Note: the PDK is modified. The flow below ran on ASAP7 with modified .lib files, in which the cells' delays, pin capacitances and power were randomly rescaled. The results are therefore not those of the original ASAP7. The other PDK files (.lef, .gds, wire RC) are unchanged.

[config.mk]
export PLATFORM = asap7
export DESIGN_NAME = converter_fti_block
export DESIGN_NICKNAME = d
export VERILOG_FILES = /design/src/rtl/fti_pkg.sv /design/src/rtl/fti_channel.sv /design/src/rtl/converter_fti_block.sv
export SDC_FILE = /design/constraint.sdc
export NUM_CORES = 1
export LEC_CHECK = 0
export BC_NLDM_LIB_FILES = /design/modified/asap7sc7p5t_AO_RVT_FF_nldm_211120.lib /design/modified/asap7sc7p5t_INVBUF_RVT_FF_nldm_220122.lib /design/modified/asap7sc7p5t_OA_RVT_FF_nldm_211120.lib /design/modified/asap7sc7p5t_SIMPLE_RVT_FF_nldm_211120.lib /design/modified/asap7sc7p5t_SEQ_RVT_FF_nldm_220123.lib
export BUFFER_PORTS_ARGS = -buffer_cell BUFx2_ASAP7_75t_R
export CAP_MARGIN = 10
export CORE_MARGIN = 1.5
export CORE_UTILIZATION = 50
export CORNER = BC
export CTS_CLUSTER_DIAMETER = 8
export DETAILED_ROUTE_END_ITERATION = 12
export PLACE_DENSITY = 0.82
export SYNTH_ARGS = -nofsm -noshare
export SYNTH_HDL_FRONTEND = slang
export SYNTH_HIERARCHICAL = 1
export SYNTH_MINIMUM_KEEP_SIZE = 0
export SYNTH_SLANG_ARGS = --single-unit
[constraint.sdc]
# times in ps, capacitances in fF
create_clock -name CLK -period 330 [get_ports CLK]
set_input_delay 49.5 -clock CLK [delete_from_list [all_inputs] [get_ports CLK]]
set_output_delay 49.5 -clock CLK [all_outputs]
set_load 1 [all_outputs]
[src/rtl/fti_pkg.sv]
// Shared definitions for the float-to-integer colour converter: IEEE-754
// single-precision field layout, bias, channel count and value classes.
package fti_pkg;

    localparam int SIGN_W   = 1;
    localparam int EXP_W    = 8;
    localparam int MANT_W   = 23;
    localparam int FLOAT_W  = SIGN_W + EXP_W + MANT_W;
    localparam int EXP_BIAS = 127;
    localparam int NUM_CH   = 3;

    typedef enum logic [2:0] {
        FT_ZERO,
        FT_NORM,
        FT_NEG,
        FT_NAN,
        FT_INF
    } fti_class_e;

endpackage

[src/rtl/fti_channel.sv]
// One channel of the float-to-integer datapath: S1 unpack/classify, S2
// shift/round/saturate. SAT_FLAG support is built only with FTI_SAT_FLAG_EN.
module fti_channel
    import fti_pkg::*;
#(
    parameter int OUT_W = 8
) (
    input  logic               clk,
    input  logic               rst_n,
    input  logic               en1,
    input  logic               en2,
    input  logic [FLOAT_W-1:0] din,
    output logic [OUT_W-1:0]   dout
`ifdef FTI_SAT_FLAG_EN
    ,
    output logic               sat
`endif
);

    localparam logic [25:0]      MAX_VAL = 26'((1 << OUT_W) - 1);
    localparam logic [OUT_W-1:0] OUT_MAX = '1;

    logic              sign;
    logic [EXP_W-1:0]  exp_f;
    logic [MANT_W-1:0] mant_f;
    fti_class_e        cls_d;
    logic signed [9:0] e_d;

    fti_class_e        s1_cls;
    logic signed [9:0] s1_e;
    logic [MANT_W-1:0] s1_mant;

    assign {sign, exp_f, mant_f} = din;
    assign e_d = $signed({2'b00, exp_f}) - $signed(10'(EXP_BIAS));

    // -0 is treated as plain zero so it is not reported as clamped.
    always_comb begin
        if (exp_f == '1 && mant_f != '0)
            cls_d = FT_NAN;
        else if (sign)
            cls_d = ({exp_f, mant_f} == '0) ? FT_ZERO : FT_NEG;
        else if (exp_f == '1)
            cls_d = FT_INF;
        else if (exp_f == '0)
            cls_d = FT_ZERO;
        else
            cls_d = FT_NORM;
    end

    always_ff @(posedge clk or negedge rst_n) begin
        if (!rst_n) begin
            s1_cls  <= FT_ZERO;
            s1_e    <= '0;
            s1_mant <= '0;
        end else if (en1) begin
            s1_cls  <= cls_d;
            s1_e    <= e_d;
            s1_mant <= mant_f;
        end
    end

    logic signed [9:0] shamt;
    logic [24:0]       shifted;
    logic [25:0]       rounded;
    logic              in_range;
    logic              upper_sat;
    logic [OUT_W-1:0]  dout_d;

    // Keeping one extra fraction bit below the integer lets half-up rounding
    // be a single add-one-then-halve; e = -1 falls out as 0.5..1 -> 1.
    assign shamt     = $signed(10'(MANT_W)) - s1_e;
    assign shifted   = {1'b1, s1_mant, 1'b0} >> $unsigned(shamt);
    assign rounded   = ({1'b0, shifted} + 26'd1) >> 1;
    assign in_range  = (s1_e >= -10'sd1) && (s1_e < $signed(10'(OUT_W)));
    assign upper_sat = (s1_cls == FT_NORM) &&
                       ((s1_e >= $signed(10'(OUT_W))) || (in_range && (rounded > MAX_VAL)));

    always_comb begin
        dout_d = '0;
        if (s1_cls == FT_INF || upper_sat)
            dout_d = OUT_MAX;
        else if (s1_cls == FT_NORM && in_range)
            dout_d = rounded[OUT_W-1:0];
    end

    always_ff @(posedge clk or negedge rst_n) begin
        if (!rst_n)
            dout <= '0;
        else if (en2)
            dout <= dout_d;
    end

`ifdef FTI_SAT_FLAG_EN
    logic sat_d;

    assign sat_d = (s1_cls == FT_NAN) || (s1_cls == FT_INF) || (s1_cls == FT_NEG) || upper_sat;

    always_ff @(posedge clk or negedge rst_n) begin
        if (!rst_n)
            sat <= 1'b0;
        else if (en2)
            sat <= sat_d;
    end
`endif

endmodule

[src/rtl/converter_fti_block.sv]
// RGB float-to-unsigned-integer converter, 2-stage valid/ready pipeline.
// Define FTI_SAT_FLAG_EN to add the per-channel SAT_FLAG output.
module converter_fti_block
    import fti_pkg::*;
#(
    parameter int OUT_W = 8
) (
    input  logic               CLK,
    input  logic               CLEAR,
    input  logic [FLOAT_W-1:0] Red_In,
    input  logic [FLOAT_W-1:0] Green_In,
    input  logic [FLOAT_W-1:0] Blue_In,
    input  logic               ENABLE_IN,
    output logic               READY_IN,
    output logic [OUT_W-1:0]   Red_Out,
    output logic [OUT_W-1:0]   Green_Out,
    output logic [OUT_W-1:0]   Blue_Out,
    output logic               ENABLE_OUT,
    input  logic               READY_OUT
`ifdef FTI_SAT_FLAG_EN
    ,
    output logic [NUM_CH-1:0]  SAT_FLAG
`endif
);

    logic v1, v2;
    logic adv1, adv2;
    logic load1, load2;

    assign adv2       = !v2 || READY_OUT;
    assign adv1       = !v1 || adv2;
    assign READY_IN   = adv1;
    assign ENABLE_OUT = v2;

    // Data registers only capture real transfers; bubbles leave them untouched.
    assign load1 = adv1 && ENABLE_IN;
    assign load2 = adv2 && v1;

    always_ff @(posedge CLK or negedge CLEAR) begin
        if (!CLEAR) begin
            v1 <= 1'b0;
            v2 <= 1'b0;
        end else begin
            if (adv1) v1 <= ENABLE_IN;
            if (adv2) v2 <= v1;
        end
    end

    logic [FLOAT_W-1:0] ch_in  [NUM_CH];
    logic [OUT_W-1:0]   ch_out [NUM_CH];

    assign ch_in[0]  = Red_In;
    assign ch_in[1]  = Green_In;
    assign ch_in[2]  = Blue_In;
    assign Red_Out   = ch_out[0];
    assign Green_Out = ch_out[1];
    assign Blue_Out  = ch_out[2];

    for (genvar i = 0; i < NUM_CH; i++) begin : g_ch
        fti_channel #(
            .OUT_W (OUT_W)
        ) u_ch (
            .clk   (CLK),
            .rst_n (CLEAR),
            .en1   (load1),
            .en2   (load2),
            .din   (ch_in[i]),
            .dout  (ch_out[i])
`ifdef FTI_SAT_FLAG_EN
            ,
            .sat   (SAT_FLAG[NUM_CH-1-i])
`endif
        );
    end

endmodule

[asap7_excerpts/config.mk]
# From asap7/config.mk (excerpt)
# The design's config.mk overrides what is set with ?=.
export DONT_USE_CELLS          = *x1p*_ASAP7* *xp*_ASAP7*
export DONT_USE_CELLS          += SDF* ICG*
export PLACE_DENSITY ?= 0.60
export MIN_ROUTING_LAYER       ?= M2
export MIN_CLK_ROUTING_LAYER   ?= M4
export MAX_ROUTING_LAYER       ?= M7
[asap7_excerpts/tech.lef]
# From asap7/lef/asap7_tech_1x_201209.lef (excerpt)
LAYER M2
  TYPE ROUTING ;
  DIRECTION HORIZONTAL ;
  WIDTH 0.018 ;
  PITCH 0.045 0.036 ;
END M2
LAYER M3
  TYPE ROUTING ;
  DIRECTION VERTICAL ;
  PITCH 0.036 ;
  WIDTH 0.018 ;
END M3
LAYER M4
  TYPE ROUTING ;
  DIRECTION HORIZONTAL ;
  PITCH 0.048 ;
  WIDTH 0.024 ;
END M4
LAYER M5
  TYPE ROUTING ;
  DIRECTION VERTICAL ;
  PITCH 0.048 ;
  WIDTH 0.024 ;
END M5
LAYER M6
  TYPE ROUTING ;
  DIRECTION HORIZONTAL ;
  PITCH 0.064 ;
  WIDTH 0.032 ;
END M6
LAYER M7
  TYPE ROUTING ;
  DIRECTION VERTICAL ;
  PITCH 0.064 ;
  WIDTH 0.032 ;
  TYPE ROUTING ;
  DIRECTION VERTICAL ;
END M7
# From asap7/lef/asap7sc7p5t_28_R_1x_220121a.lef (excerpt)
SITE asap7sc7p5t
  CLASS CORE ;
  SIZE 0.054 BY 0.270 ;
END asap7sc7p5t
[asap7_excerpts/setRC.tcl]
# From asap7/setRC.tcl (excerpt)
# kohm/um and fF/um, for estimates until the routed wires are extracted.
set_layer_rc -layer M2 -resistance 4.62311E-02 -capacitance 1.84542E-01
set_layer_rc -layer M3 -resistance 3.63251E-02 -capacitance 1.53955E-01
set_layer_rc -layer M4 -resistance 2.03083E-02 -capacitance 1.89434E-01
set_layer_rc -layer M5 -resistance 1.93005E-02 -capacitance 1.71593E-01
set_layer_rc -layer M6 -resistance 1.18619E-02 -capacitance 1.76146E-01
set_layer_rc -layer M7 -resistance 1.25311E-02 -capacitance 1.47030E-01
set_wire_rc -signal -resistance 3.23151E-02 -capacitance 1.73323E-01
set_wire_rc -clock -resistance 5.13971E-02 -capacitance 1.44549E-01
[asap7_excerpts/modified/cells.lib]
/* modified .lib: these are not the original PDK's values */
/* Excerpt of the modified library that the flow read. It holds, for a selection of cell families,
   the type with the most total area after synthesis (run 1). Some cells of the worst setup path
   after layout (run 1) are included. Delay tables are given for some arcs of that path, cut to the
   rows and columns near its slews and loads. Where several tables fit an arc's edges, the slowest
   sets its delay; tables that set no delay on this path are left out. Further tables are examples,
   with their first few index points only. Units and nominal conditions, the same in each file, are
   given once. Other cells, attributes and tables are omitted. */
/* /design/modified/asap7sc7p5t_AO_RVT_FF_nldm_211120.lib (modified) */
library (asap7sc7p5t_AO_RVT_FF_nldm_211120) {
  delay_model : table_lookup;
  capacitive_load_unit (1,ff);
  leakage_power_unit : "1pW";
  time_unit : "1ps";
  voltage_unit : "1V";
  input_threshold_pct_fall : 50;
  input_threshold_pct_rise : 50;
  nom_voltage : 0.77;
  output_threshold_pct_fall : 50;
  output_threshold_pct_rise : 50;
  slew_lower_threshold_pct_fall : 10;
  slew_lower_threshold_pct_rise : 10;
  slew_upper_threshold_pct_fall : 90;
  slew_upper_threshold_pct_rise : 90;
  lu_table_template (delay_template_7x7_x1) {
    variable_1 : input_net_transition;
    variable_2 : total_output_net_capacitance;
  }
  cell (AO21x1_ASAP7_75t_R) {
    area : 0.08748;
    leakage_power () {
      value : 56.5904;
    }
    pin (Y) {
      direction : output;
      function : "(A1 * A2) + (B)";
      max_capacitance : 46.08;
    }
    pin (A1) {
      direction : input;
      capacitance : 0.613808;
    }
    pin (A2) {
      direction : input;
      capacitance : 0.627831;
    }
    pin (B) {
      direction : input;
      capacitance : 0.628118;
    }
  }
  cell (AO32x1_ASAP7_75t_R) {
    area : 0.11664;
    pin (Y) {
      direction : output;
      function : "(A1 * A2 * A3) + (B1 * B2)";
      max_capacitance : 46.08;
      timing () {
        related_pin : "A3";
        timing_sense : positive_unate;
        timing_type : combinational;
        when : "(A1 * A2 * B1 * !B2)";
        cell_fall (delay_template_7x7_x1) {
          index_1 ("5, 10, 20");
          index_2 ("0.72, 1.44, 2.88");
          values ( \
            "19.4092, 21.6079, 25.2606", \
            "20.4574, 22.6608, 26.3316", \
            "22.6019, 24.806, 28.4693" \
          );
        }
      }
    }
    pin (A1) {
      direction : input;
      capacitance : 0.550374;
    }
    pin (A2) {
      direction : input;
      capacitance : 0.46504;
    }
    pin (A3) {
      direction : input;
      capacitance : 0.512274;
    }
    pin (B1) {
      direction : input;
      capacitance : 0.48105;
    }
    pin (B2) {
      direction : input;
      capacitance : 0.438658;
    }
  }
}
/* /design/modified/asap7sc7p5t_INVBUF_RVT_FF_nldm_220122.lib (modified) */
library (asap7sc7p5t_INVBUF_RVT_FF_nldm_211120) {
  lu_table_template (delay_template_7x7_x1) {
    variable_1 : input_net_transition;
    variable_2 : total_output_net_capacitance;
  }
  cell (BUFx2_ASAP7_75t_R) {
    area : 0.0729;
    leakage_power () {
      value : 53.0569;
    }
    pin (Y) {
      direction : output;
      function : "A";
      max_capacitance : 92.16;
    }
    pin (A) {
      direction : input;
      capacitance : 0.41547;
    }
  }
  cell (BUFx3_ASAP7_75t_R) {
    area : 0.08748;
    pin (Y) {
      direction : output;
      function : "A";
      max_capacitance : 92.16;
      timing () {
        related_pin : "A";
        timing_sense : positive_unate;
        timing_type : combinational;
        cell_rise (delay_template_7x7_x1) {
          index_1 ("20, 40");
          index_2 ("1.44, 2.88, 5.76");
          values ( \
            "13.2934, 14.6958, 17.1313", \
            "16.2935, 17.7479, 20.2108" \
          );
        }
      }
    }
    pin (A) {
      direction : input;
      capacitance : 0.499329;
    }
  }
  cell (INVx1_ASAP7_75t_R) {
    area : 0.04374;
    leakage_power () {
      value : 15.3296;
    }
    pin (Y) {
      direction : output;
      function : "!A";
      max_capacitance : 46.08;
      timing () {
        related_pin : "A";
        timing_sense : negative_unate;
        timing_type : combinational;
        cell_rise (delay_template_7x7_x1) {
          index_1 ("5, 10, 20");
          index_2 ("0.72, 1.44, 2.88");
          values ( \
            "5.45694, 7.53187, 11.5949", \
            "7.00985, 9.29875, 13.3435", \
            "9.20752, 12.2479, 17.0388" \
          );
        }
      }
    }
    pin (A) {
      direction : input;
      capacitance : 0.499113;
    }
  }
}
/* /design/modified/asap7sc7p5t_OA_RVT_FF_nldm_211120.lib (modified) */
library (asap7sc7p5t_OA_RVT_FF_nldm_211120) {
  lu_table_template (delay_template_7x7_x1) {
    variable_1 : input_net_transition;
    variable_2 : total_output_net_capacitance;
  }
  power_lut_template (power_template_7x7_x1) {
    variable_1 : input_transition_time;
    variable_2 : total_output_net_capacitance;
  }
  cell (OA211x2_ASAP7_75t_R) {
    area : 0.11664;
    leakage_power () {
      value : 82.4025;
    }
    pin (Y) {
      direction : output;
      function : "(A1 * B * C) + (A2 * B * C)";
      max_capacitance : 92.16;
      internal_power () {
        related_pin : "C";
        when : "(!A1 * A2 * B)";
        rise_power (power_template_7x7_x1) {
          index_1 ("5, 10");
          index_2 ("1.44, 2.88, 5.76");
          values ( \
            "0.186241, 0.191109, 0.198603", \
            "0.184514, 0.189217, 0.196776" \
          );
        }
      }
    }
    pin (A1) {
      direction : input;
      capacitance : 0.378816;
    }
    pin (A2) {
      direction : input;
      capacitance : 0.399293;
    }
    pin (B) {
      direction : input;
      capacitance : 0.305912;
    }
    pin (C) {
      direction : input;
      capacitance : 0.313083;
    }
  }
  cell (OA21x2_ASAP7_75t_R) {
    area : 0.10206;
    pin (Y) {
      direction : output;
      function : "(A1 * B) + (A2 * B)";
      max_capacitance : 92.16;
      timing () {
        related_pin : "A1";
        timing_sense : positive_unate;
        timing_type : combinational;
        cell_rise (delay_template_7x7_x1) {
          index_1 ("10, 20, 40, 80");
          index_2 ("1.44, 2.88");
          values ( \
            "15.0115, 17.2333", \
            "17.471, 19.6699", \
            "21.0758, 23.3297", \
            "25.8603, 28.1448" \
          );
        }
      }
    }
    pin (A1) {
      direction : input;
      capacitance : 0.43285;
    }
    pin (A2) {
      direction : input;
      capacitance : 0.453943;
    }
    pin (B) {
      direction : input;
      capacitance : 0.445425;
    }
  }
}
/* /design/modified/asap7sc7p5t_SIMPLE_RVT_FF_nldm_211120.lib (modified) */
library (asap7sc7p5t_SIMPLE_RVT_FF_nldm_250407) {
  lu_table_template (delay_template_7x7) {
    variable_1 : input_net_transition;
    variable_2 : total_output_net_capacitance;
  }
  power_lut_template (power_template_7x7) {
    variable_1 : input_transition_time;
    variable_2 : total_output_net_capacitance;
  }
  cell (AND2x2_ASAP7_75t_R) {
    area : 0.08748;
    cell_leakage_power : 33.8141;
    leakage_power () {
      value : 33.8141;
    }
    pin (Y) {
      direction : output;
      function : "(A * B)";
      max_capacitance : 92.16;
      internal_power () {
        related_pin : "B";
        rise_power (power_template_7x7) {
          index_1 ("5, 10, 20");
          index_2 ("1.44, 2.88, 5.76");
          values ( \
            "0.415781, 0.429666, 0.44303", \
            "0.409494, 0.421631, 0.436347", \
            "0.401582, 0.409089, 0.424852" \
          );
        }
      }
    }
    pin (A) {
      direction : input;
      capacitance : 0.475043;
    }
    pin (B) {
      direction : input;
      capacitance : 0.484689;
    }
  }
  cell (AND3x4_ASAP7_75t_R) {
    area : 0.20412;
    pin (Y) {
      direction : output;
      function : "(A * B * C)";
      max_capacitance : 184.32;
      timing () {
        related_pin : "C";
        timing_sense : positive_unate;
        timing_type : combinational;
        cell_fall (delay_template_7x7) {
          index_1 ("20, 40");
          index_2 ("2.88, 5.76");
          values ( \
            "33.5208, 36.8961", \
            "42.0465, 45.4679" \
          );
        }
      }
    }
    pin (A) {
      direction : input;
      capacitance : 0.911618;
    }
    pin (B) {
      direction : input;
      capacitance : 0.874196;
    }
    pin (C) {
      direction : input;
      capacitance : 0.904;
    }
  }
  cell (NAND2x1_ASAP7_75t_R) {
    area : 0.08748;
    cell_leakage_power : 32.8603;
    leakage_power () {
      value : 32.8603;
    }
    pin (Y) {
      direction : output;
      function : "(!A) + (!B)";
      max_capacitance : 46.08;
      timing () {
        related_pin : "B";
        timing_sense : negative_unate;
        timing_type : combinational;
        cell_fall (delay_template_7x7) {
          index_1 ("10, 20, 40");
          index_2 ("0.72, 1.44, 2.88");
          values ( \
            "5.28241, 6.83982, 9.40644", \
            "6.3975, 8.46487, 11.7502", \
            "7.66177, 10.4362, 14.7819" \
          );
        }
      }
    }
    pin (A) {
      direction : input;
      capacitance : 0.809235;
    }
    pin (B) {
      direction : input;
      capacitance : 0.810412;
    }
  }
  cell (NOR2x1_ASAP7_75t_R) {
    area : 0.08748;
    cell_leakage_power : 20.6428;
    leakage_power () {
      value : 20.6428;
    }
    pin (Y) {
      direction : output;
      function : "(!A * !B)";
      max_capacitance : 46.08;
      timing () {
        related_pin : "A";
        timing_sense : negative_unate;
        timing_type : combinational;
        cell_rise (delay_template_7x7) {
          index_1 ("5, 10, 20");
          index_2 ("0.72, 1.44, 2.88");
          values ( \
            "6.52121, 8.33682, 11.8879", \
            "7.69256, 9.56612, 13.135", \
            "9.20163, 11.4354, 15.401" \
          );
        }
      }
    }
    pin (A) {
      direction : input;
      capacitance : 0.860658;
    }
    pin (B) {
      direction : input;
      capacitance : 0.87231;
    }
  }
  cell (OR3x1_ASAP7_75t_R) {
    area : 0.08748;
    cell_leakage_power : 29.8507;
    leakage_power () {
      value : 29.8507;
    }
    pin (Y) {
      direction : output;
      function : "(A) + (B) + (C)";
      max_capacitance : 46.08;
    }
    pin (A) {
      direction : input;
      capacitance : 0.516419;
    }
    pin (B) {
      direction : input;
      capacitance : 0.484418;
    }
    pin (C) {
      direction : input;
      capacitance : 0.510552;
    }
  }
  cell (OR4x1_ASAP7_75t_R) {
    area : 0.10206;
    pin (Y) {
      direction : output;
      function : "(A) + (B) + (C) + (D)";
      max_capacitance : 46.08;
      timing () {
        related_pin : "B";
        timing_sense : positive_unate;
        timing_type : combinational;
        cell_fall (delay_template_7x7) {
          index_1 ("10, 20, 40");
          index_2 ("0.72, 1.44");
          values ( \
            "33.5727, 37.4834", \
            "36.4836, 40.3845", \
            "41.7195, 45.7722" \
          );
        }
      }
    }
    pin (A) {
      direction : input;
      capacitance : 0.518975;
    }
    pin (B) {
      direction : input;
      capacitance : 0.48478;
    }
    pin (C) {
      direction : input;
      capacitance : 0.483744;
    }
    pin (D) {
      direction : input;
      capacitance : 0.49805;
    }
  }
  cell (TIEHIx1_ASAP7_75t_R) {
    area : 0.04374;
    cell_leakage_power : 0.518908;
    leakage_power () {
      value : 0.518908;
    }
    pin (H) {
      direction : output;
      function : "1";
    }
  }
  cell (XNOR2x2_ASAP7_75t_R) {
    area : 0.16038;
    cell_leakage_power : 104.968;
    leakage_power () {
      value : 104.968;
    }
    pin (Y) {
      direction : output;
      function : "(A * B) + (!A * !B)";
      max_capacitance : 92.16;
      timing () {
        related_pin : "A";
        timing_sense : non_unate;
        timing_type : combinational;
        cell_rise (delay_template_7x7) {
          index_1 ("5, 10, 20");
          index_2 ("1.44, 2.88, 5.76");
          values ( \
            "28.6147, 31.7437, 37.3614", \
            "30.2092, 33.3456, 38.9577", \
            "32.9998, 36.1323, 41.7588" \
          );
        }
      }
    }
    pin (A) {
      direction : input;
      capacitance : 0.725101;
    }
    pin (B) {
      direction : input;
      capacitance : 0.679608;
    }
  }
}
/* /design/modified/asap7sc7p5t_SEQ_RVT_FF_nldm_220123.lib (modified) */
library (asap7sc7p5t_SEQ_RVT_FF_nldm_220123) {
  lu_table_template (delay_template_7x7) {
    variable_1 : input_net_transition;
    variable_2 : total_output_net_capacitance;
  }
  power_lut_template (passive_power_template_7x1) {
    variable_1 : input_transition_time;
  }
  cell (DFFASRHQNx1_ASAP7_75t_R) {
    area : 0.37908;
    leakage_power () {
      value : 114.403;
    }
    pin (QN) {
      direction : output;
      function : "IQN";
      max_capacitance : 46.08;
      timing () {
        related_pin : "CLK";
        timing_sense : non_unate;
        timing_type : rising_edge;
        cell_rise (delay_template_7x7) {
          index_1 ("5, 10");
          index_2 ("1.44, 2.88, 5.76");
          values ( \
            "46.5472, 53.2512, 64.3809", \
            "48.3011, 55.0084, 66.1358" \
          );
        }
      }
    }
    pin (CLK) {
      direction : input;
      capacitance : 0.483026;
      internal_power () {
        when : "(!D * !RESETN * !SETN * !QN)";
        rise_power (passive_power_template_7x1) {
          index_1 ("5, 10");
          values ( \
            "0.170595, 0.168127" \
          );
        }
      }
    }
    pin (D) {
      direction : input;
      capacitance : 0.598492;
    }
    pin (RESETN) {
      direction : input;
      capacitance : 0.770793;
    }
    pin (SETN) {
      direction : input;
      capacitance : 1.11788;
    }
    ff (IQN,IQNN) {
      clear : "!SETN";
      clocked_on : "CLK";
      next_state : "!D";
      preset : "!RESETN";
    }
  }
}
The following results are with the modified .lib, not the original.
Use of the excerpt's cells after synthesis (run 1)
{ "synth_cells_by_type": {"columns": ["cell_type", "n", "total_area_um2"], "rows": [
  ["DFFASRHQNx1", 131, 49.659],
  ["OA211x2", 123, 14.347],
  ["OA21x2", 130, 13.268],
  ["AND2x2", 129, 11.285],
  ["AO21x1", 129, 11.285],
  ["NAND2x1", 100, 8.748],
  ["OR3x1", 64, 5.599],
  ["BUFx2", 69, 5.030],
  ["INVx1", 114, 4.986],
  ["NOR2x1", 39, 3.412],
  ["OR4x1", 21, 2.143],
  ["XNOR2x2", 12, 1.925],
  ["AO32x1", 15, 1.750],
  ["AND3x4", 6, 1.225],
  ["BUFx3", 3, 0.262],
  ["TIEHIx1", 4, 0.175],
  ["types not in the excerpt (28)", 339, 42.836],
  ["all cells", 1428, 177.934]
]} }

Slew, load and delay along the final worst setup path (run 1)
Loads are pin plus wire capacitance. Wire resistance can move a delay away from a plain table lookup.
{ "layout_launch": {"path_kind": "register to register", "launch_clk_at_ps": 48.0} }
{ "layout_arcs": {"columns": ["cell_type", "arc", "edges", "wire_delay_in_ps", "input_slew_ps", "load_fF", "cell_delay_ps", "t_out_ps"], "rows": [
  ["DFFASRHQNx1", "CLK to QN", "rise to rise", 0.0, 9.9, 2.21, 51.8, 99.9],
  ["BUFx3", "A to Y", "rise to rise", 0.1, 27.0, 1.95, 14.8, 114.8],
  ["BUFx4f", "A to Y", "rise to rise", 0.0, 6.6, 10.59, 14.9, 129.8],
  ["NAND2x1", "B to Y", "rise to fall", 1.4, 17.5, 0.88, 6.5, 137.7],
  ["OA211x2", "B to Y", "fall to fall", 0.1, 8.1, 1.10, 22.5, 160.3],
  ["OR2x2", "A to Y", "fall to fall", 0.1, 8.9, 2.63, 26.4, 186.8],
  ["AO32x1", "A3 to Y", "fall to fall", 0.4, 15.3, 1.48, 23.9, 211.1],
  ["OR4x1", "B to Y", "fall to fall", 0.1, 11.0, 0.66, 33.6, 244.7],
  ["AND4x1", "B to Y", "fall to fall", 0.1, 12.8, 2.82, 24.8, 269.5],
  ["AND3x4", "C to Y", "fall to fall", 0.4, 22.4, 1.20, 32.6, 302.6],
  ["AND4x1", "C to Y", "fall to fall", 0.1, 9.1, 1.05, 18.3, 321.0],
  ["OAI21x1", "A1 to Y", "fall to rise", 0.1, 10.7, 4.46, 16.3, 337.4],
  ["OA21x2", "A1 to Y", "rise to rise", 0.6, 28.6, 0.73, 17.9, 355.9]
]} }
{ "layout_path_end": {"t_arrival_ps": 355.9, "required_ps": 361.1, "setup_slack_ps": 5.1} }

The following results are with the modified .lib, not the original.
==> results of run 1 <==
flip-flops by register name, summed over array words and instances (netlist names):
signal and cells:
ENABLE_OUT 1, g_ch.u_ch/s1_e 27, g_ch.u_ch/s1_cls 9, g_ch.u_ch/dout 24, g_ch.u_ch/s1_mant 69, v1 1
worst max-delay path, cell delays in order, from the launching register on:
cell	delay (ps)
DFFASRHQNx1	52
BUFx3	15
BUFx4f	15
NAND2x1	7
OA211x2	23
OR2x2	26
AO32x1	24
OR4x1	34
AND4x1	25
AND3x4	33
AND4x1	18
OAI21x1	16
OA21x2	18
per-layer routing:
layer	GRT usage (%)	wire length, um
M5	2.39	122
M7	0	0
M3	22.4	2210
M6	0	0
M4	2.21	432
M2	21.9	1380
cells by family after synthesis:
logic type             after synthesis  share of synthesized area, %
other                                4                        0.0983
buffers and inverters              211                          7.38
AO/OA/AOI/OAI                      527                          34.0
flip-flops                         131                          27.9
AND/OR/NAND/NOR                    522                          27.5
XOR/XNOR                            33                          3.05
metrics by stage:
stage	area (sq um)	cells	util (%)
6_report	203	1831	57.7
5_1_grt	203	1831	57.7
4_1_cts	201	1814	57.2
3_5_place_dp	194	1781	55.4
3_3_place_gp	194	1781	55.4
2_1_floorplan	183	1555	-
how the worst min path moves through the flow:
stage	startpoint	end	slack [ps]	depth (start not counted)
after floorplan	CLEAR	ENABLE_OUT	30	0
after global placement	ENABLE_OUT	ENABLE_OUT	43	1
after global routing	READY_OUT	ENABLE_OUT	2	2
final	READY_OUT	ENABLE_OUT	6	2
after detailed placement	ENABLE_OUT	ENABLE_OUT	44	1
after CTS	READY_OUT	ENABLE_OUT	4	2
timing repair:
item	CTS	global route
setup buffers	0	16
hold buffers	1	0
setup endpoints to repair	0	24
resized for setup	0	8
endpoints found under the hold margin	11	0
placed cells by master (no fill, tap or decap), types with 54 or more instances in the layout:
master and count:
INVx1 115, OA21x2 130, BUFx3 54, AND3x1 80, AND2x2 127, AO21x1 129
DFFASRHQNx1 131, BUFx2 126, TIEHIx1 131, NAND2x1 100, OR3x1 64, OA211x2 123
report_power, final:
part	switching (uW)	internal, uW	leakage, uW	total, uW
sequential	54.2	313	0.00915	367
combinational	561	411	0.0549	972
clock	267	167	0.00255	434
final cells by class:
class                           instances  area, sq um
Timing Repair Buffer                  197         16.4
Tap cell                              138         4.02
Multi-Input combinational cell       1082          115
Tie cell                              131         5.73
Fill cell                            1810          148
Sequential cell                       131         49.7
Clock inverter                         15         2.96
Inverter                              120         5.37
Clock buffer                           17         3.37
==> flow_metrics.tcl, run 1 <==
set metrics [dict create \
    core_area_sq_um 351 \
    yosys.cell_types.count 44 \
    power.total_uw 1770 \
    hp-class "in -> reg" \
    drtIter0Drc 420 \
    drt.antenna.violating_nets 0 \
    cts_max_path_buffers 2 \
    firstDrtPassIters 4 \
    final.setup.tns_ps 0 \
    synth.yosys.seq_area_share_pct 27.9 \
    synth_area_per_cell_sq_um 0.125 \
    r2r_slack_ps 5 \
    grt_pass1_vias 12857 \
    period_needed_ps 325 \
    synth_top_cell_by_area "DFFASRHQNx1" \
    area_growth_pct 13.9 \
    die_x_um 21.9 \
    drc 0 \
    wirelength_mm 4.15 \
    min_period_over_period_pct 98.4 \
    viasPerCell 7.98 \
    startpoint "g_ch[1].u_ch/s1_e[1]" \
    die-area_sq_um 478 \
    endpoint "g_ch[1].u_ch/dout[4]" \
    cap_violations 0 \
    cp_data_required_time_ps 361 \
    r2r_cells 12 \
    timing.fmax_mhz 3080 \
    power_density_mw_per_mm2 8750 \
    grt_pass1_wl_mm 6.42 \
    rsz0062_at_grt "yes" \
    synthesis.area_sq_um 178 \
    worstSetupStartpointType "register" \
    r2r-start "g_ch[1].u_ch/s1_e[1]" \
    wire_per_inst_um 2.27 \
    maxSlewHeadroom_pct 71.7 \
    synthArstFlopShare_pct 100 \
    path_clk_slew_ps 10 \
    finalWorstSetupSlack_ps 5.12 \
    layout-drive-gt1-share_pct 41.6 \
    worstPathArrival_ps 356 \
    r2r_end "g_ch[1].u_ch/dout[4]" \
    grt_max_degree 57 \
    status "completed" \
    synth_top_area_share_pct 27.9 \
    syn_inst 1428 \
    cts_made_buffers 17 \
    clock_latency_ps 49 \
    drv_slew 0 \
    n_antenna_cell 0 \
    portBuffers 125 \
    grt_use_total_pct 10.1 \
    hold_viol_final 0 \
    grt_overflow 0 \
    synthTopCellsByArea "DFFASRHQNx1 (28%), OA211x2 (8.1%), OA21x2 (7.5%)" \
    yosysMostFrequentCell "DFFASRHQNx1" \
    cts_tree "built" \
    synth_flop_cell "DFFASRHQNx1" \
    cts_htree_levels 4 \
    chipHeight_um 21.9 \
    criticalPathCategory "reg -> reg" \
    clkSinkCount 131 \
    tightest_slew_ps 90.6 \
    whs_ps 6.30 \
    yosys_warnings 35 \
    synth_seq_cells 131 \
    ioPinCount 126 \
    place_congestion 0.607 \
    fp-row-count 69 \
    peakVddDrop_v 0.00310 \
    nNetsFinal 1780 \
    hpwl_mm 3.25 \
    dp_slack_ps 5.06 \
    setup_viol 0 \
    synth_common_cells "DFFASRHQNx1 (131), OA21x2 (130), AND2x2 (129), AO21x1 (129), OA211x2 (123)" \
    p_leak_uw 0.0666 \
    cts_root_buf "BUFx4" \
    vias 14614 \
    final.setup_skew_ps 3.77 \
    endpoint_kind "register" \
    initial_core_util_pct 50.7 \
    critPathMaxFanout 16 \
]
Note: power is estimated with default switching activity, not from simulation.
==> run 2: changes to the inputs <==
--- a/config.mk
+++ b/config.mk
@@ -5,6 +5,7 @@
 export SDC_FILE = /design/constraint.sdc
 export NUM_CORES = 1
 export LEC_CHECK = 0
+export ABC_AREA = 0
 export BC_NLDM_LIB_FILES = /design/modified/asap7sc7p5t_AO_RVT_FF_nldm_211120.lib /design/modified/asap7sc7p5t_INVBUF_RVT_FF_nldm_220122.lib /design/modified/asap7sc7p5t_OA_RVT_FF_nldm_211120.lib /design/modified/asap7sc7p5t_SIMPLE_RVT_FF_nldm_211120.lib /design/modified/asap7sc7p5t_SEQ_RVT_FF_nldm_220123.lib
 export BUFFER_PORTS_ARGS = -buffer_cell BUFx2_ASAP7_75t_R
 export CAP_MARGIN = 10
@@ -13,9 +14,7 @@
 export CORNER = BC
 export CTS_CLUSTER_DIAMETER = 8
 export DETAILED_ROUTE_END_ITERATION = 12
-export PLACE_DENSITY = 0.82
+export PLACE_DENSITY = 0.83
 export SYNTH_ARGS = -nofsm -noshare
 export SYNTH_HDL_FRONTEND = slang
-export SYNTH_HIERARCHICAL = 1
-export SYNTH_MINIMUM_KEEP_SIZE = 0
 export SYNTH_SLANG_ARGS = --single-unit
The following results are with the modified .lib, not the original.
==> run 2 against run 1 <==
Global-route usage increased by 0.23 points; register-to-register slack worse by 3 ps; area after synthesis decreased by 6.2%; core utilization is 0.78 points higher; critical path type unchanged; cell count down 3.3%; die area is 5.4% lower; worst setup slack worse by 3.1 ps; non-clock buffer count increased by 27; clock power about the same; largest power group unchanged.
==> flow_metrics.tcl, run 2 <==
set metrics [dict create \
    status "completed" \
    synth_seq_cells 131 \
    ioPinCount 126 \
    power.total_uw 1700 \
    portBuffers 125 \
    synth_compound_area_share_pct 32.8 \
    cts_hold_buffers 0 \
    grt_pass1_vias 12396 \
    worstHoldPathCells 2 \
    r2r-start "g_ch[1].u_ch.s1_e[1]" \
    vias 14315 \
    use_m3_pct 21.8 \
    hp-class "in -> reg" \
    worstPathArrival_ps 359 \
    grt_overflow 0 \
    p_leak_uw 0.0635 \
    top_register "g_ch.u_ch.s1_mant" \
    place_congestion 0.610 \
    chipHeight_um 21.3 \
    clock_latency_ps 51 \
    fillers 1689 \
    largest_reg_flops 69 \
    cts_root_buf "BUFx4" \
    worstSetupStartpointType "register" \
    dp_cells 1719 \
    m2Wirelength_mm 1.35 \
    syn_inst 1363 \
    synth_top_area_share_pct 29.8 \
    layout-drive-gt1-share_pct 37.2 \
    die_x_um 21.3 \
    yosysMostFrequentCell "OA211x2" \
    r2r_cells 12 \
    core_area_sq_um 330 \
    hold_viol_final 0 \
    n_antenna_cell 0 \
    cts_htree_levels 4 \
    grt_use_total_pct 10.3 \
    drtIter0Drc 465 \
    fp-row-count 67 \
    wirelength_mm 4.07 \
    r2r_slack_ps 2 \
    synthTopCellsByArea "DFFASRHQNx1 (30%), OA211x2 (11%), NAND2x1 (6.5%)" \
    criticalPathCategory "reg -> reg" \
    min_period_over_period_pct 99.4 \
    synth_fa_ha_area_share_pct 0 \
    grt_pass1_wl_mm 6.20 \
    synth.yosys.seq_area_share_pct 29.8 \
    cts_max_path_buffers 2 \
    synth_comb_area_leader "compound AO/OA/AOI/OAI gates" \
    synthesis.area_sq_um 167 \
    setup_viol 0 \
    yosys.cell_types.count 45 \
    path_clk_slew_ps 12 \
    nNetsFinal 1723 \
    synth_area_per_cell_sq_um 0.122 \
    r2r_end "g_ch[1].u_ch.dout[6]" \
    path_buf_inv 2 \
    drt.antenna.violating_nets 0 \
    cts_made_buffers 17 \
    drv_slew 0 \
    m4_length_um 502 \
    multiInputGateArea_sq_um 103 \
    use_m4_pct 3.55 \
    busiest_layer "M2" \
    area_growth_pct 15.8 \
    synth_flop_cell "DFFASRHQNx1" \
    synth_top_cell_by_area "DFFASRHQNx1" \
    timing.fmax_mhz 3050 \
    critPathMaxFanout 35 \
    cp_cell_sequence "BUFx6f, BUFx6f, NOR2x1, OA21x2, OA31x2, OA211x2, OR4x1, AND4x1, AND4x1, XNOR2x2, NOR2x1, OA22x2" \
    rsz0062_at_grt "yes" \
    synth_common_cells "OA211x2 (156), INVx1 (133), DFFASRHQNx1 (131)" \
    final.setup_skew_ps 6.26 \
    clkSinkCount 131 \
    synthArstFlopShare_pct 100 \
    top_regs "g_ch.u_ch.s1_mant (69), g_ch.u_ch.s1_e (27), g_ch.u_ch.dout (24)" \
    viasPerCell 8.09 \
    slowest_stage "DFFASRHQNx1" \
    utilization_pct 58.5 \
    wire_per_inst_um 2.30 \
    place_area_sq_um 185 \
    synth_xor_area_share_pct 2.32 \
    firstDrtPassIters 4 \
    endpoint_kind "register" \
    mostFrequentLayoutCell "OA211x2" \
    maxSlewHeadroom_pct 58.9 \
    cp_data_required_time_ps 361 \
    peakVddDrop_v 0.00383 \
    critPathMaxStageDelay_ps 46 \
    cap_violations 0 \
    tightest_slew_ps 131 \
    period_needed_ps 328 \
    globalRoutem2Util_pct 22.5 \
    stdcell_count 1770 \
    min_to "ENABLE_OUT" \
    cts_tree "built" \
    drc 0 \
    yosys_warnings 1 \
    layout_common_cells "OA211x2 (156), DFFASRHQNx1 (131), TIEHIx1 (131), INVx1 (131), BUFx2 (128)" \
    design_area_sq_um 193 \
    yosys.area_share.simple_pct 26.2 \
    cp_top_family "simple AND/OR/NAND/NOR gates" \
    worstHoldStart "READY_OUT" \
    ff_latch_area_sq_um 49.7 \
    m3_wirelength_mm 2.09 \
    initial_core_util_pct 50.5 \
    power_density_mw_per_mm2 8790 \
    die-area_sq_um 452 \
    hpwl_mm 3.11 \
    grt_max_degree 69 \
]
-- run 2: kinds of logic after synthesis --
logic type	count (synthesis)
xor gates and xnor gates	24
buffers and inverters	246
other	1
and+or+nand+nor	479
DFF	131
AOI/OAI and AO/OA	482
-- run 2: how the worst max path moves through the flow --
| stage | cells after the start | endpoint | from |
|---|---|---|---|
| final | 12 | g_ch[1].u_ch.dout[6] | g_ch[1].u_ch.s1_e[1] |
| after global routing | 12 | g_ch[2].u_ch.dout[1] | g_ch[2].u_ch.s1_e[0] |
| after CTS | 11 | g_ch[2].u_ch.dout[2] | g_ch[2].u_ch.s1_e[1] |
| after detailed placement | 11 | g_ch[1].u_ch.dout[6] | g_ch[1].u_ch.s1_e[4] |
| after global placement | 11 | g_ch[1].u_ch.dout[6] | g_ch[1].u_ch.s1_e[4] |
| after floorplan | 13 | g_ch[0].u_ch.dout[6] | g_ch[0].u_ch.s1_e[5] |
-- run 2: per-layer routing --
layer | up-vias | part of all wire [%]
M1 | 5344 | -
M2 | 7753 | 33
M3 | 1089 | 51
M4 | 127 | 12
M5 | 2 | 3.0
M6 | 0 | 0
M7 | - | 0
-- run 2: area by class of cell --
cell class                      instances  area share (%)
Multi-Input combinational cell        985            53.4
Sequential cell                       131            25.7
Clock inverter                         15            1.44
Timing Repair Buffer                  224            9.65
Tap cell                              134            2.02
Clock buffer                           17            1.74
Inverter                              133            3.03
Tie cell                              131            2.97
-- run 2: power breakdown --
part	internal (uW)	leakage, uW	switching (uW)	total, uW
clock	167	0.00255	267	434
sequential	311	0.00918	61.2	372
combinational	383	0.0518	509	891
-- run 2: what timing repair did --
item	4_1_cts	5_1_grt
resized for setup	0	16
setup endpoints to repair	0	20
setup buffers	0	14
-- run 2: through the flow --
step                      worst slack [ps]  hold slack, ps  TNS, ps
after floorplan                      -5.48            30.1    -5.48
after global placement                11.1            41.5        0
after detailed placement              6.64            41.4        0
after CTS                            0.970            1.85        0
after global routing                 -2.14           0.410    -14.3
final                                 1.99            2.36        0
==> run 3: changes to the inputs <==
--- a/config.mk
+++ b/config.mk
@@ -9,7 +9,7 @@
 export BC_NLDM_LIB_FILES = /design/modified/asap7sc7p5t_AO_RVT_FF_nldm_211120.lib /design/modified/asap7sc7p5t_INVBUF_RVT_FF_nldm_220122.lib /design/modified/asap7sc7p5t_OA_RVT_FF_nldm_211120.lib /design/modified/asap7sc7p5t_SIMPLE_RVT_FF_nldm_211120.lib /design/modified/asap7sc7p5t_SEQ_RVT_FF_nldm_220123.lib
 export BUFFER_PORTS_ARGS = -buffer_cell BUFx2_ASAP7_75t_R
 export CAP_MARGIN = 10
-export CORE_MARGIN = 1.5
+export CORE_MARGIN = 1
 export CORE_UTILIZATION = 50
 export CORNER = BC
 export CTS_CLUSTER_DIAMETER = 8
The following results are with the modified .lib, not the original.
==> run 3 against run 2 <==
Via count is 0.36% lower; critical path depth stayed put; cell count rose by 0.34%; worst hold slack better by 2.9 ps; die area shrank 9.2%; register-to-register slack about the same; sequential power about the same; largest power group unchanged; total power fell by 0.16%.
==> flow_metrics.tcl, run 3 (same netlist as run 2, synthesis figures left out) <==
set metrics [dict create \
    status "completed" \
    netSwitchingPower_uw 829 \
    criticalPathCategory "reg -> reg" \
    cp_top_family "simple AND/OR/NAND/NOR gates" \
    cap_violations 0 \
    cp_data_required_time_ps 359 \
    p_int_uw 866 \
    m2Wirelength_mm 1.34 \
    drv_slew 0 \
    drtIter0Drc 445 \
    design_area_sq_um 194 \
    m3_wirelength_mm 2.04 \
    wirelength_mm 3.93 \
    cp_cell_sequence "BUFx10, NAND2x1, OA211x2, OR3x1, AND5x1, AO211x2, AND4x2, BUFx3, AND4x1, XNOR2x1, NAND2x1, AOI22x1" \
    die-area_sq_um 411 \
    top_register "g_ch.u_ch.s1_mant" \
    place_congestion 0.602 \
    power_density_mw_per_mm2 8750 \
    maxSlewHeadroom_pct 62.2 \
    p_comb_share_pct 52.8 \
    clkSinkCount 131 \
    n_antenna_cell 0 \
    mostFrequentLayoutCell "OA211x2" \
    r2r_slack_ps 3 \
    drt.antenna.violating_nets 0 \
    m4_length_um 451 \
    core_area_sq_um 329 \
    hp-class "in -> reg" \
    final.setup_skew_ps 4.21 \
    chipHeight_um 20.3 \
    clock_latency_ps 49 \
    viasPerCell 8.03 \
    fp-row-count 67 \
    area_growth_pct 16.2 \
    grt_pass1_vias 12529 \
    cts_made_buffers 17 \
    period_needed_ps 327 \
    cts_max_path_buffers 2 \
    portBuffers 125 \
    firstDrtPassIters 6 \
    cts_tree "built" \
    min_period_over_period_pct 99.2 \
    p_clk_share_pct 25.3 \
    rsz0062_at_grt "yes" \
    die_x_um 20.3 \
    grt_use_total_pct 11.4 \
    setup_viol 0 \
    hpwl_mm 3.00 \
    largest_reg_flops 69 \
    place_area_sq_um 185 \
    grt_overflow 0 \
    path_clk_slew_ps 11 \
    critPathMaxStageDelay_ps 45 \
    ioPinCount 126 \
    top_regs "g_ch.u_ch.s1_mant (69), g_ch.u_ch.s1_e (27), g_ch.u_ch.dout (24)" \
    hold_viol_final 0 \
    timing.fmax_mhz 3060 \
    whs_ps 5.30 \
    critical_path.most_common_cell "NAND2x1" \
    endpoint_kind "register" \
    peakVddDrop_v 0.00301 \
    drc 0 \
    worstSetupStartpointType "register" \
    critPathMaxFanout 38 \
    layout_common_cells "OA211x2 (156), INVx1 (132), DFFASRHQNx1 (131), TIEHIx1 (131), BUFx2 (126)" \
    worstPathArrival_ps 356 \
    vias 14264 \
    layout-drive-gt1-share_pct 37.3 \
    path_buf_inv 2 \
    grt_pass1_wl_mm 6.13 \
    initial_core_util_pct 50.7 \
    slowest_stage "DFFASRHQNx1" \
    tightest_slew_ps 121 \
    nNetsFinal 1729 \
    grt_max_degree 88 \
    p_seq_share_pct 21.9 \
    p_leak_uw 0.0642 \
    p_sw_share_pct 48.9 \
    cts_root_buf "BUFx4" \
    wire_per_inst_um 2.21 \
    cts_htree_levels 4 \
]
run 3: path summary, 6_finish.rpt:
check | depth (start not counted) | endpoint | from
min | 2 | ENABLE_OUT | READY_OUT
max | 12 | g_ch[0].u_ch.dout[7] | g_ch[0].u_ch.s1_e[1]
min in group asynchronous | 2 | g_ch[1].u_ch.s1_mant[18] | CLEAR
max reg2reg | 12 | g_ch[0].u_ch.dout[7] | g_ch[0].u_ch.s1_e[1]
min reg2reg | 1 | g_ch[2].u_ch.s1_cls[2] | g_ch[2].u_ch.s1_cls[2]
max in group asynchronous | 3 | g_ch[2].u_ch.s1_mant[20] | CLEAR
run 3: power by group through the flow:
stage	combinational [uW]	sequential, uW	clock [uW]
4_1_cts	864	373	431
3_5_place_dp	861	376	0
2_1_floorplan	709	371	0
3_3_place_gp	852	375	0
5_1_grt	938	377	453
6_report	895	372	429
run 3: what timing repair did:
| item | 4_1_cts | 5_1_grt |
|---|---|---|
| hold endpoints to repair | 0 | 2 |
| hold buffers | 0 | 1 |
| cloned | 0 | 3 |
| pin swaps | 0 | 13 |
| endpoints found under the setup margin | 1 | 23 |
| setup buffers | 1 | 23 |
| gates resized for setup | 0 | 20 |
run 3: metal layers:
metal  vias up  GRT usage, %
M1        5355             -
M7           -             0
M3        1053          24.0
M4         101          3.10
M6           0             0
M5           4          2.65
M2        7751          25.6
run 3: stage by stage:
step	worst slack [ps]	setup TNS [ps]	util, %	total power, uW	std cells
after floorplan	-5.48	-5.48	-	1080	1493
after global placement	7.86	0	56.1	1230	1716
after detailed placement	4.07	0	56.1	1240	1716
after CTS	0.391	0	57.9	1670	1749
after global routing	-2.21	-4.37	58.9	1770	1776
final	2.76	0	58.9	1700	1776
run 3: cell type report:
| cell class | count | area (sq um) |
|---|---|---|
| inverters | 133 | 5.85 |
| clock buffers | 17 | 3.37 |
| flip-flops and latches | 131 | 49.7 |
| clock inverters | 15 | 2.54 |
| fillers | 1672 | 135 |
| repair buffers | 229 | 19.5 |
| well taps | 134 | 3.91 |
| tie cells | 131 | 5.73 |
| multi-input cells | 986 | 103 |
